`config.mk`:
```
export PLATFORM = ihp-sg13g2
export DESIGN_NAME = argmax_frame_ctrl_flat
export DESIGN_NICKNAME = d
export VERILOG_FILES = /design/src/rtl/argmax_frame_ctrl_if.sv /design/src/rtl/argmax_frame_ctrl.sv /design/src/flat_wrapper.sv
export SDC_FILE = /design/constraint.sdc
export NUM_CORES = 1
export LEC_CHECK = 0
export ABC_AREA = 1
export BUFFER_PORTS_ARGS = -buffer_cell sg13g2_buf_2
export CAP_MARGIN = 20
export CELL_PAD_IN_SITES_DETAIL_PLACEMENT = 1
export CELL_PAD_IN_SITES_GLOBAL_PLACEMENT = 1
export CORE_UTILIZATION = 30
export CTS_BUF_LIST = sg13g2_buf_8
export CTS_CLUSTER_SIZE = 7
export DETAILED_ROUTE_END_ITERATION = 10
export PLACE_DENSITY = 0.69
export SYNTH_ARGS = -nofsm -noshare
export SYNTH_HDL_FRONTEND = slang
export SYNTH_SLANG_ARGS = --single-unit
export TNS_END_PERCENT = 1
```
`constraint.sdc`:
```
create_clock -name clk -period 1.9 [get_ports clk]
set_clock_uncertainty 0.1 [all_clocks]
set_input_delay 0.095 -clock clk [delete_from_list [all_inputs] [get_ports clk]]
set_output_delay 0.095 -clock clk [all_outputs]
set_load 0.1 [all_outputs]
```
`src/rtl/argmax_frame_ctrl_if.sv`:
```
// Stream bundle between the output neuron layer, the argmax back-end and the
// result consumer. The score stream (s_*) flows into the block; the result
// stream (m_*) flows out of it.
// master: the surrounding environment (score producer plus result consumer).
// slave:  the argmax block itself.
interface argmax_frame_ctrl_if #(
  parameter int unsigned SCORE_W = 8,
  parameter int unsigned IDX_W   = 4
);

  // Score stream, one class score per beat
  logic               s_valid;
  logic               s_ready;
  logic [SCORE_W-1:0] s_score;
  logic               s_last;

  // Result stream, one winning digit per frame
  logic               m_valid;
  logic               m_ready;
  logic [IDX_W-1:0]   m_digit;
  logic [SCORE_W-1:0] m_score;
  logic               m_err;

  modport master (
    output s_valid, s_score, s_last, m_ready,
    input  s_ready, m_valid, m_digit, m_score, m_err
  );

  modport slave (
    input  s_valid, s_score, s_last, m_ready,
    output s_ready, m_valid, m_digit, m_score, m_err
  );

endinterface

```
`src/rtl/argmax_frame_ctrl.sv`:
```
// Sequential argmax back-end. Consumes NUM_CLASSES scores per frame, one per
// accepted beat, tracks the running maximum (ties keep the lower index) and
// presents the winning digit on a valid/ready result port.
// NUM_CLASSES must be >= 2 and 2**IDX_W >= NUM_CLASSES.
module argmax_frame_ctrl #(
  parameter int unsigned NUM_CLASSES = 10,
  parameter int unsigned SCORE_W     = 8,
  parameter int unsigned IDX_W       = 4
) (
  input  logic                      clk,
  input  logic                      rst_n,
  input  logic                      flush,
  argmax_frame_ctrl_if.slave        bus,
  output logic [15:0]               frame_count
);

  localparam logic [IDX_W-1:0] LastIdx = IDX_W'(NUM_CLASSES - 1);

  typedef enum logic {
    StCollect,
    StResult
  } state_e;

  state_e             state_q;
  // Holds s_ready low until the first clock after reset release
  logic               ready_en_q;
  logic [IDX_W-1:0]   cnt_q;
  logic [IDX_W-1:0]   best_idx_q;
  logic [SCORE_W-1:0] best_score_q;
  logic               m_valid_q;
  logic [IDX_W-1:0]   m_digit_q;
  logic [SCORE_W-1:0] m_score_q;
  logic               m_err_q;
  logic [15:0]        frame_count_q;

  logic               s_ready;
  logic               accept;
  logic               take_new;
  logic               frame_end;
  logic [IDX_W-1:0]   win_idx;
  logic [SCORE_W-1:0] win_score;

  // Beat acceptance and the running-best candidate including the current beat
  always_comb begin
    s_ready   = ready_en_q && (state_q == StCollect) && !flush;
    accept    = bus.s_valid && s_ready;
    // Beat 0 always seeds the maximum; later beats must be strictly larger
    take_new  = (cnt_q == '0) || (bus.s_score > best_score_q);
    win_idx   = take_new ? cnt_q : best_idx_q;
    win_score = take_new ? bus.s_score : best_score_q;
    frame_end = (cnt_q == LastIdx) || bus.s_last;
  end

  // Frame FSM: collect scores, then hold the result until it is taken
  always_ff @(posedge clk or negedge rst_n) begin
    if (!rst_n) begin
      state_q       <= StCollect;
      ready_en_q    <= 1'b0;
      cnt_q         <= '0;
      best_idx_q    <= '0;
      best_score_q  <= '0;
      m_valid_q     <= 1'b0;
      m_digit_q     <= '0;
      m_score_q     <= '0;
      m_err_q       <= 1'b0;
      frame_count_q <= '0;
    end else begin
      ready_en_q <= 1'b1;
      case (state_q)
        StCollect: begin
          if (flush) begin
            cnt_q <= '0;
          end else if (accept) begin
            best_idx_q   <= win_idx;
            best_score_q <= win_score;
            if (frame_end) begin
              state_q   <= StResult;
              m_valid_q <= 1'b1;
              m_digit_q <= win_idx;
              m_score_q <= win_score;
              // Clean frame only when s_last lands exactly on the last class
              m_err_q   <= !bus.s_last || (cnt_q != LastIdx);
              cnt_q     <= '0;
            end else begin
              cnt_q <= cnt_q + 1'b1;
            end
          end
        end
        StResult: begin
          // flush beats a concurrent handshake and suppresses the count
          if (flush) begin
            state_q   <= StCollect;
            m_valid_q <= 1'b0;
            cnt_q     <= '0;
          end else if (bus.m_ready) begin
            state_q       <= StCollect;
            m_valid_q     <= 1'b0;
            cnt_q         <= '0;
            frame_count_q <= frame_count_q + 16'd1;
          end
        end
        default: begin
          state_q   <= StCollect;
          m_valid_q <= 1'b0;
          cnt_q     <= '0;
        end
      endcase
    end
  end

  // All result outputs come straight from flops
  always_comb begin
    bus.s_ready = s_ready;
    bus.m_valid = m_valid_q;
    bus.m_digit = m_digit_q;
    bus.m_score = m_score_q;
    bus.m_err   = m_err_q;
    frame_count = frame_count_q;
  end

endmodule

```
`src/flat_wrapper.sv`:
```
// flat-port wrapper written by rule: the top's interface ports become plain ports
module argmax_frame_ctrl_flat 
#(
  parameter int unsigned NUM_CLASSES = 10,
  parameter int unsigned SCORE_W     = 8,
  parameter int unsigned IDX_W       = 4
)
  (clk, rst_n, flush, frame_count, bus_s_valid, bus_s_score, bus_s_last, bus_m_ready, bus_s_ready, bus_m_valid, bus_m_digit, bus_m_score, bus_m_err);
  argmax_frame_ctrl_if #(.SCORE_W(SCORE_W), .IDX_W(IDX_W)) bus_i ();
  input  logic clk;
  input  logic rst_n;
  input  logic flush;
  output logic [15:0] frame_count;
  input wire logic [$bits(bus_i.s_valid)-1:0] bus_s_valid;
  input wire logic [$bits(bus_i.s_score)-1:0] bus_s_score;
  input wire logic [$bits(bus_i.s_last)-1:0] bus_s_last;
  input wire logic [$bits(bus_i.m_ready)-1:0] bus_m_ready;
  output wire logic [$bits(bus_i.s_ready)-1:0] bus_s_ready;
  output wire logic [$bits(bus_i.m_valid)-1:0] bus_m_valid;
  output wire logic [$bits(bus_i.m_digit)-1:0] bus_m_digit;
  output wire logic [$bits(bus_i.m_score)-1:0] bus_m_score;
  output wire logic [$bits(bus_i.m_err)-1:0] bus_m_err;
  assign bus_i.s_valid = bus_s_valid;
  assign bus_i.s_score = bus_s_score;
  assign bus_i.s_last = bus_s_last;
  assign bus_i.m_ready = bus_m_ready;
  assign bus_s_ready = bus_i.s_ready;
  assign bus_m_valid = bus_i.m_valid;
  assign bus_m_digit = bus_i.m_digit;
  assign bus_m_score = bus_i.m_score;
  assign bus_m_err = bus_i.m_err;
  argmax_frame_ctrl #(.NUM_CLASSES(NUM_CLASSES), .SCORE_W(SCORE_W), .IDX_W(IDX_W)) u_core (.clk(clk), .rst_n(rst_n), .flush(flush), .bus(bus_i), .frame_count(frame_count));
endmodule
```
==> flow_summary_export.csv, run 1 <==
group,metric,value,unit
layout,final_cell_mix,"nand2_1, dfrbpq_1, buf_2, nand3_1, inv_1",
power,netSwitchingPower,0.0007156,W
setup_path,cpPeakStageDelay,200,ps
clock_network,cts_hold_buf,0,
setup_path,r2r-end,"u_core.frame_count[14]",
clock_network,clkTransAtPathRegs,30,ps
layout,area_delta_synth_final,17.77,%
setup_path,crit_path_cell_trace,"nand2_2 > nor2b_2 > nand4_1 > nor3_2 > nand3_1 > nor3_2 > nand2_1 > nor2_1 > a21oi_1",
detailed_routing,wire_per_inst,25.14,um
clock_network,cts_root_buffer,"buf_8",
synthesis,synth_nets,282,
setup_path,cpMostUsedCell,"nor3_2",
detailed_routing,drtIter0Drc,84,
hold_path,worst_hold_path_type,"input port to flip-flop",
layout,fin_nets,352,
sta,period_minus_slack,1589,ps
placed_design,pre_cts_slack,217.0,ps
floorplanning,dieArea,0.02332,mm^2
setup_path,reg2regPathDepth,9,
sta,drv_slew,0,
sta,setup_viol,0,
setup_path,critPathLaunch,"u_core.state_q",
power,p_int,0.001989,W
layout,diodes,0,
outcome,status,"finished, final reports clean",
sta,setup_ws,311.1,ps
floorplanning,rows,30,
layout,regArea,0.002351,mm^2
placed_design,routabilityCongestion,0.4714,
synthesis,synth.yosys.warnings,1,
layout,layout_commonest_cell,"nand2_1",
power,power_frac_seq,58.3,%
power,power.leakage,514.5,nW
placed_design,placed_cell_area,0.004676,mm^2
layout,fillers,968,
setup_path,cp_slowest_cell,"dfrbpq_1",
detailed_routing,via_per_inst,5.685,
power,power_density,552.7,mW/mm^2
hold_path,hold_start,"bus_s_last",
synthesis,yosysSeqAreaShare,56.57,%
placed_design,placedCellCount,326,
clock_network,cts_tree,"built",
power,pwr-share-comb,19.5,%
detailed_routing,antenna_left,0,
global_routing,antenna_found_initial,0,
power,ir_drop,4787,uV
clock_network,numCtsBuffers,9,
clock_network,insertion_delay,180,ps
setup_path,crit_required,1850,ps
floorplanning,die_y,152.7,um
floorplanning,num_tap_cells,0,
sta,rsz0062_at_grt,"false",
synthesis,synthesis.instances,268,
setup_path,cp_top_family,"simple AND/OR/NAND/NOR gates",
sta,tightest_slew,240.0,ps
hold_path,whs_endpoint,"u_core.cnt_q[0]",
sta,hold_violations,0,
synthesis,ys_seq_elements,48,
detailed_routing,via_count,1910,
setup_path,critPathLaunchType,"flip-flop",
power,swShare,26.45,%
setup_path,setup.worst_path.class,"flip-flop to flip-flop",
hold_path,whs_path_depth,4,
global_routing,grt-ovfl-total,0,
synthesis,synth.distinct_cells,23,
sta,setup_tns,0,ps
placed_design,port_buffers,44,
floorplanning,core_area,0.01328,mm^2
layout,fin_area,0.004895,mm^2
global_routing,grt_pass1_vias,2156,
global_routing,globalRouteTotalUtil,5.224,%
clock_network,cts-htree-levels,3,
clock_network,cts_num_sinks,48,
synthesis,syn-cell-area,0.004157,mm^2
setup_path,worstPathMaxFanout,5,
sta,slew_headroom,90.43,%
detailed_routing,drt_pass1_iterations,3,
detailed_routing,finalWirelength,8446,um
power,power,0.002706,W
sta,post-route-period-util,83.63,%
sta,drv_fanout,0,
setup_path,path_buf_inv,0,
floorplanning,die_w,152.7,um
setup_path,crit_path_end_kind,"flip-flop",
clock_network,cts_max_path_buffers,2,
global_routing,grt_pass1_wl,13730,um
synthesis,syn_area_per_cell,15.51,um^2
clock_network,cts_setup_buffers,0,
clock_network,cts_resized,0,
power,clockPowerShare,22.2,%
layout,multi_input_area,0.001575,mm^2
global_routing,grt_max_degree,9,
run,cap_violations,0,
detailed_routing,drc_errors,0,
floorplanning,initial_core_util,31.30,%
placed_design,dp_hpwl,6536,um
setup_path,r2r_slack,310,ps
setup_path,arrival,1540,ps
sta,timing.fmax,0.6294,GHz
floorplanning,pin_count,45,
layout,drive_gt1_share,17.86,%
setup_path,timing.rr.start,"u_core.state_q",
layout,fin_cells,336,
[routing by layer]
metal | wire, um | GRT usage, % | up-vias
Metal3 | 3693 | 7.865 | 8
Metal5 | 0 | 0 | -
Metal1 | - | - | 1033
Metal4 | 47 | 0 | 0
Metal2 | 4705 | 13.76 | 869
[tightest hold or removal path, cell delays in order]
cell and delay, ps:
buf_2 50, inv_1 50, nand4_1 60, o21ai_1 40
[sequential cells by signal, summed over array words and instances (netlist names), 4 cells and up]
register	count
u_core.best_idx_q	4
u_core.best_score_q	8
u_core.bus.m_digit	4
u_core.bus.m_score	8
u_core.cnt_q	4
u_core.frame_count	16
[cells in the mapped netlist, drive strengths merged]
| cell | count | area, um^2 |
|---|---|---|
| xor2 | 5 | 72.58 |
| nor3 | 7 | 78.02 |
| tiehi | 1 | 7.258 |
| o21ai | 4 | 36.29 |
| a22oi | 6 | 65.09 |
| nand2b | 1 | 9.072 |
| xnor2 | 5 | 72.58 |
| nand4 | 3 | 32.66 |
| nand2 | 86 | 627.8 |
| dfrbpq | 48 | 2351 |
| a21o | 1 | 12.70 |
| a21oi | 8 | 72.58 |
| buf | 6 | 43.55 |
| nand3b | 2 | 25.40 |
| and2 | 2 | 18.14 |
| nor2b | 7 | 67.13 |
| nor2 | 8 | 58.06 |
| inv | 32 | 179.6 |
| nand3 | 36 | 326.6 |
[power by group through the flow]
stage	registers (W)	clock network, W	logic, W
final	0.00158	0.000601	0.000528
after global routing	0.00159	0.000658	0.000570
after CTS	0.00158	0.000617	0.000536
after detailed placement	0.00159	0	0.000533
after global placement	0.00159	0	0.000530
after floorplan	0.00183	0	0.000150
[metrics by stage]
stage                     hold WS, ps  utilization, %
after CTS                       51.26           36.80
after floorplan                 92.01               -
final                           55.13           36.86
after global routing            68.02           36.86
after global placement          174.2           35.20
after detailed placement        178.0           35.20
[logic make-up after synthesis]
logic type,Yosys count,share of synthesized area (%)
buffers and inverters,38,5.369
DFF,48,56.57
xor gates and xnor gates,10,3.492
other,1,0.1746
AOI/OAI and AO/OA,19,4.491
and+or+nand+nor,152,29.90
[cell type report]
cell class	instances	share of cell area, %
inverter	32	3.669
tie	1	0.1483
multi-input combinational	181	32.17
sequential	48	48.04
timing repair buffer	65	11.64
clock buffer	9	4.337
[how the worst max path moves through the flow]
stage                     cells after the start                      to  slack (ps)
after CTS                                     9  u_core.frame_count[14]         200
after global routing                          9  u_core.frame_count[14]          60
after detailed placement                      9  u_core.frame_count[14]         220
final                                         9  u_core.frame_count[14]         310
after floorplan                               8  u_core.frame_count[15]          30
after global placement                        8  u_core.frame_count[15]         320
No activity file was read; power rests on OpenSTA's default activity.
==> inputs of run 2 (changes only) <==
==> constraint.sdc (replaced) <==
create_clock -name clk -period 1.6 [get_ports clk]
set_clock_uncertainty 0.1 [all_clocks]
set_input_delay 0.08 -clock clk [delete_from_list [all_inputs] [get_ports clk]]
set_output_delay 0.08 -clock clk [all_outputs]
set_load 0.1 [all_outputs]
==> run 2 against run 1 <==
Die area is the same. Clock power is 24% higher. Final area rose by 2.5%. Routed wire length decreased by 0.27%. Cell count up 4.5%. Fmax is 9.3% higher. Via count grew 2.4%. Count of clock-buffer cells in the layout did not move. Non-clock buffer count is 8 higher. Worst setup slack worse by 160 ps. Critical endpoint is now u_core.bus.m_score[2]. Largest cell class unchanged.
==> flow_summary_export.csv, run 2 (synthesized netlist as in run 1, its figures left out) <==
group,metric,value,unit
clock_network,clkTransAtPathRegs,30,ps
floorplanning,num_tap_cells,0,
power,power_density,649.4,mW/mm^2
floorplanning,dieArea,0.02332,mm^2
layout,layout_commonest_cell,"nand2_1",
setup_path,worstPathMaxFanout,7,
floorplanning,die_y,152.7,um
global_routing,grt_max_degree,9,
setup_path,critPathLaunch,"u_core.state_q",
placed_design,dp_hpwl,6571,um
layout,fin_nets,360,
setup_path,setup.worst_path.class,"flip-flop to flip-flop",
clock_network,numCtsBuffers,9,
detailed_routing,via_count,1955,
global_routing,grt_pass1_vias,2119,
detailed_routing,finalWirelength,8423,um
sta,setup_viol,0,
sta,hold_violations,0,
sta,rsz0062_at_grt,"true",
layout,fillers,971,
setup_path,cpMostUsedCell,"nand2_1",
layout,fin_area,0.005019,mm^2
setup_path,crit_path_end_kind,"flip-flop",
layout,drive_gt1_share,19.94,%
sta,drv_fanout,0,
global_routing,busiest_layer,"Metal2",
detailed_routing,antenna_left,0,
detailed_routing,drt_pass1_iterations,4,
global_routing,grt_util_metal2,13.46,%
layout,final_util,37.79,%
layout,diodes,0,
global_routing,grt-ovfl-total,0,
clock_network,cts_num_sinks,48,
floorplanning,rows,30,
sta,whs,15.24,ps
clock_network,cts_max_path_buffers,2,
power,ir_drop,5763,uV
global_routing,grt_use_metal3,7.687,%
sta,post-route-period-util,90.86,%
setup_path,critPathLaunchType,"flip-flop",
layout,area_delta_synth_final,20.73,%
global_routing,antenna_found_initial,0,
power,power,0.003259,W
layout,final_cell_mix,"nand2_1, buf_2, dfrbpq_1, inv_1, nand3_1",
setup_path,cp_slowest_cell,"inv_1",
clock_network,cts_root_buffer,"buf_8",
run,cap_violations,0,
sta,slew_headroom,90.91,%
detailed_routing,wire_per_inst,24.00,um
detailed_routing,via_per_inst,5.570,
clock_network,insertion_delay,180,ps
floorplanning,core_area,0.01328,mm^2
sta,timing.fmax,0.6878,GHz
global_routing,metal4_usage,0,%
layout,largest_reg_flops,16,
setup_path,path_buf_inv,3,
floorplanning,pin_count,45,
placed_design,port_buffers,44,
placed_design,placed_cell_area,0.004723,mm^2
detailed_routing,drtIter0Drc,106,
sta,period_minus_slack,1454,ps
detailed_routing,drc_errors,0,
setup_path,cp_top_family,"simple AND/OR/NAND/NOR gates",
global_routing,grt_pass1_wl,13490,um
setup_path,timing.rr.start,"u_core.state_q",
hold_path,worst_hold_path_type,"input port to async pin",
setup_path,cpPeakStageDelay,210,ps
outcome,status,"finished, final reports clean",
floorplanning,die_w,152.7,um
placed_design,routabilityCongestion,0.4682,
power,power.leakage,506.7,nW
setup_path,crit_path_cell_trace,"nor2_1 > and2_2 > nand2_1 > inv_1 > nand2_1 > inv_1 > buf_8 > nand3_1 > nand2_1",
floorplanning,initial_core_util,31.30,%
sta,drv_slew,0,
setup_path,arrival,1410,ps
sta,tightest_slew,227.8,ps
setup_path,crit_required,1560,ps
clock_network,cts_tree,"built",
global_routing,globalRouteTotalUtil,5.109,%
clock_network,cts-htree-levels,3,
-- run 2: cell count changes in the layout (fill, tap and decap cells not counted), sizes merged --
cell | previous run | this run
buf | 74 | 82
inv | 32 | 39
-- run 2: repair_timing --
item / 4_1_cts / 5_1_grt
gates resized for setup: 0 / 4
setup endpoints to repair: 0 / 10
hold buffers: 0 / 0
setup buffers: 0 / 4
hold endpoints to repair: 0 / 0
-- run 2: per-layer routing --
metal   vias to the layer above  wire length [um]
Metal1                     1056                 -
Metal2                      887              4776
Metal3                       12              3579
Metal4                        0                67
Metal5                        -                 0
-- run 2: final cells by class --
cell class / instances / area [um^2] / area share, %
Clock inverter: 7 / 38.10 / 0.7592
Sequential cell: 48 / 2361 / 47.04
Multi-Input combinational cell: 181 / 1591 / 31.71
Tie cell: 1 / 7.258 / 0.1446
Clock buffer: 9 / 212.3 / 4.230
Timing Repair Buffer: 73 / 629.6 / 12.55
Inverter: 32 / 179.6 / 3.579
-- run 2: worst register-to-register path, stage delays in order (launching register included) --
cell	delay (ps)
dfrbpq_1	190
nor2_1	140
and2_2	140
nand2_1	90
inv_1	60
nand2_1	120
inv_1	210
buf_8	140
nand3_1	100
nand2_1	50
-- run 2: metrics by stage --
| step | cells | TNS (ps) | worst slack, ps |
|---|---|---|---|
| final | 351 | 0 | 146.2 |
| after global routing | 351 | -11.94 | -11.94 |
| after CTS | 347 | 0 | 62.13 |
| after detailed placement | 331 | 0 | 121.3 |
| after global placement | 331 | 0 | 184.8 |
| after floorplan | 268 | -419.8 | -138.2 |
-- run 2: path summary, 6_finish.rpt --
path / cells past startpoint / endpoint / slack [ps]
max: 9 / u_core.bus.m_score[2] / 150
min: 1 / u_core.frame_count[4] / 20
max reg2reg: 9 / u_core.bus.m_score[2] / 150
min reg2reg: 1 / u_core.frame_count[15] / 180
max in group asynchronous: 3 / u_core.frame_count[15] / 930
min in group clk: 4 / u_core.cnt_q[0] / 40
-- run 2: report_power, final --
| part | switching, W | internal [W] |
|---|---|---|
| Sequential | 0.0000713 | 0.00181 |
| Combinational | 0.000484 | 0.000153 |
| Clock | 0.000316 | 0.000427 |
| Total | 0.000871 | 0.00239 |
==> inputs of run 3 (changes only) <==
--- a/config.mk
+++ b/config.mk
@@ -6,7 +6,6 @@
 export NUM_CORES = 1
 export LEC_CHECK = 0
 export ABC_AREA = 1
-export BUFFER_PORTS_ARGS = -buffer_cell sg13g2_buf_2
 export CAP_MARGIN = 20
 export CELL_PAD_IN_SITES_DETAIL_PLACEMENT = 1
 export CELL_PAD_IN_SITES_GLOBAL_PLACEMENT = 1
@@ -14,7 +13,8 @@
 export CTS_BUF_LIST = sg13g2_buf_8
 export CTS_CLUSTER_SIZE = 7
 export DETAILED_ROUTE_END_ITERATION = 10
-export PLACE_DENSITY = 0.69
+export DONT_BUFFER_PORTS = 1
+export PLACE_DENSITY = 0.64
 export SYNTH_ARGS = -nofsm -noshare
 export SYNTH_HDL_FRONTEND = slang
 export SYNTH_SLANG_ARGS = --single-unit
==> run 3 against run 2 <==
The run now ends with fanout limit unresolved. Worst setup slack lost 110 ps. Power shrank 1.2%. Final area shrank 3.1%. Largest cell class unchanged. Highest routed layer unchanged.
==> flow_summary_export.csv, run 3 (synthesized netlist as in run 1, its figures left out) <==
group,metric,value,unit
outcome,status,"complete, but fails checks",
outcome,failed_checks,"fanout limit",
run,cap_violations,0,
floorplanning,die_w,152.7,um
sta,timing.fmax,0.6414,GHz
sta,rsz0062_at_grt,"true",
detailed_routing,finalWirelength,8287,um
setup_path,worstPathMaxFanout,4,
floorplanning,pin_count,45,
floorplanning,dieArea,0.02332,mm^2
placed_design,dp_hpwl,6134,um
floorplanning,core_area,0.01328,mm^2
layout,area_delta_synth_final,16.98,%
sta,post-route-period-util,97.45,%
sta,drv_fanout,1,
floorplanning,initial_core_util,31.30,%
sta,period_minus_slack,1559,ps
global_routing,grt-ovfl-total,0,
detailed_routing,drtIter0Drc,77,
sta,tightest_slew,487.4,ps
setup_path,setup.worst_path.class,"flip-flop to flip-flop",
layout,final_util,36.61,%
hold_path,worst_hold_path_type,"input port to flip-flop",
placed_design,placedCellCount,308,
setup_path,crit_path_end_kind,"flip-flop",
clock_network,numCtsBuffers,9,
layout,fin_nets,342,
layout,fillers,979,
sta,setup_viol,0,
floorplanning,die_y,152.7,um
setup_path,critPathLaunchType,"flip-flop",
clock_network,cts_max_path_buffers,2,
setup_path,crit_required,1540,ps
clock_network,insertion_delay,170,ps
layout,diodes,0,
clock_network,cts_root_buffer,"buf_8",
sta,slew_headroom,80.56,%
floorplanning,rows,30,
global_routing,grt_max_degree,49,
layout,final_cell_mix,"nand2_1, buf_1, dfrbpq_1, inv_1, nand3_1",
sta,hold_violations,0,
power,ir_drop,21470,uV
placed_design,port_buffers,0,
detailed_routing,drt_pass1_iterations,4,
clock_network,cts_tree,"built",
layout,layout_commonest_cell,"nand2_1",
global_routing,grt_pass1_wl,13450,um
clock_network,cts_num_sinks,48,
layout,largest_reg_flops,16,
detailed_routing,via_per_inst,5.661,
global_routing,antenna_found_initial,0,
placed_design,routabilityCongestion,0.4515,
detailed_routing,antenna_left,0,
power,power.leakage,511.9,nW
global_routing,globalRouteTotalUtil,5.164,%
global_routing,grt_pass1_vias,2074,
clock_network,cts-htree-levels,3,
floorplanning,num_tap_cells,0,
detailed_routing,via_count,1885,
layout,fin_cells,333,
detailed_routing,wire_per_inst,24.89,um
sta,whs,24.51,ps
sta,drv_slew,0,
power,power_density,662.1,mW/mm^2
setup_path,arrival,1500,ps
detailed_routing,drc_errors,0,
layout,drive_gt1_share,8.108,%
clock_network,clkTransAtPathRegs,30,ps
run 3: cell count changes in the layout (fill, tap and decap cells not counted):
cell	delta
dlygate4sd3_1	+4
nor3_1	+1
buf_1	+20
buf_8	-1
nor3_2	-1
buf_16	+1
buf_2	-42
run 3: layer usage:
layer | up-vias | wire length, um | GRT usage (%)
Metal1 | 1024 | - | -
Metal2 | 850 | 4739 | 13.64
Metal3 | 11 | 3436 | 7.657
Metal4 | 0 | 111 | 0.1177
Metal5 | - | 0 | 0
run 3: through the flow:
| stage | TNS, ps | worst slack, ps | power (W) | cell area (um^2) |
|---|---|---|---|---|
| after global routing | -115.7 | -58.69 | 0.003360 | 4863 |
| final | 0 | 40.84 | 0.003219 | 4863 |
| after floorplan | -419.8 | -138.2 | 0.002353 | 4168 |
| after detailed placement | 0 | 134.9 | 0.002470 | 4463 |
| after global placement | 0 | 196.0 | 0.002462 | 4463 |
| after CTS | 0 | 65.45 | 0.003224 | 4779 |
run 3: what timing repair did:
item                       4_1_cts  5_1_grt
setup endpoints to repair        0       20
gates resized for setup          0        2
setup buffers                    0        4
hold buffers                     4        1
hold endpoints to repair        51       48
run 3: final cells by class:
type                            count  area [um^2]  share of cell area, %
Tie cell                            1        7.258                 0.1493
Timing Repair Buffer               55        480.8                  9.888
Sequential cell                    48         2361                  48.54
Clock inverter                      7        38.10                 0.7836
Inverter                           32        179.6                  3.694
Clock buffer                        9        212.3                  4.366
Multi-Input combinational cell    181         1584                  32.57
run 3: worst paths after layout:
| check | end | startpoint | slack (ps) | cells past startpoint |
|---|---|---|---|---|
| setup / recovery | u_core.cnt_q[0] | u_core.state_q | 40 | 7 |
| hold / removal | u_core.best_score_q[2] | bus_s_score[2] | 20 | 4 |
| setup reg to reg | u_core.cnt_q[0] | u_core.state_q | 40 | 7 |
| hold reg to reg | u_core.bus.m_score[2] | u_core.bus.m_score[2] | 190 | 2 |
| max in group asynchronous | u_core.state_q | rst_n | 1330 | 1 |
| min in group asynchronous | u_core.bus.m_score[7] | rst_n | 30 | 1 |
run 3: worst max-delay path: stages, from the launching register on:
cell and delay [ps]:
dfrbpq_1 190, nor2_1 150, and2_2 150, nand2_1 100, a21oi_1 180, nand4_1 120
dlygate4sd3_1 410, o21ai_1 40
run 3: where the power goes:
part           internal, W  switching, W
logic             0.000129      0.000489
clock network     0.000427      0.000316
registers          0.00181     0.0000510
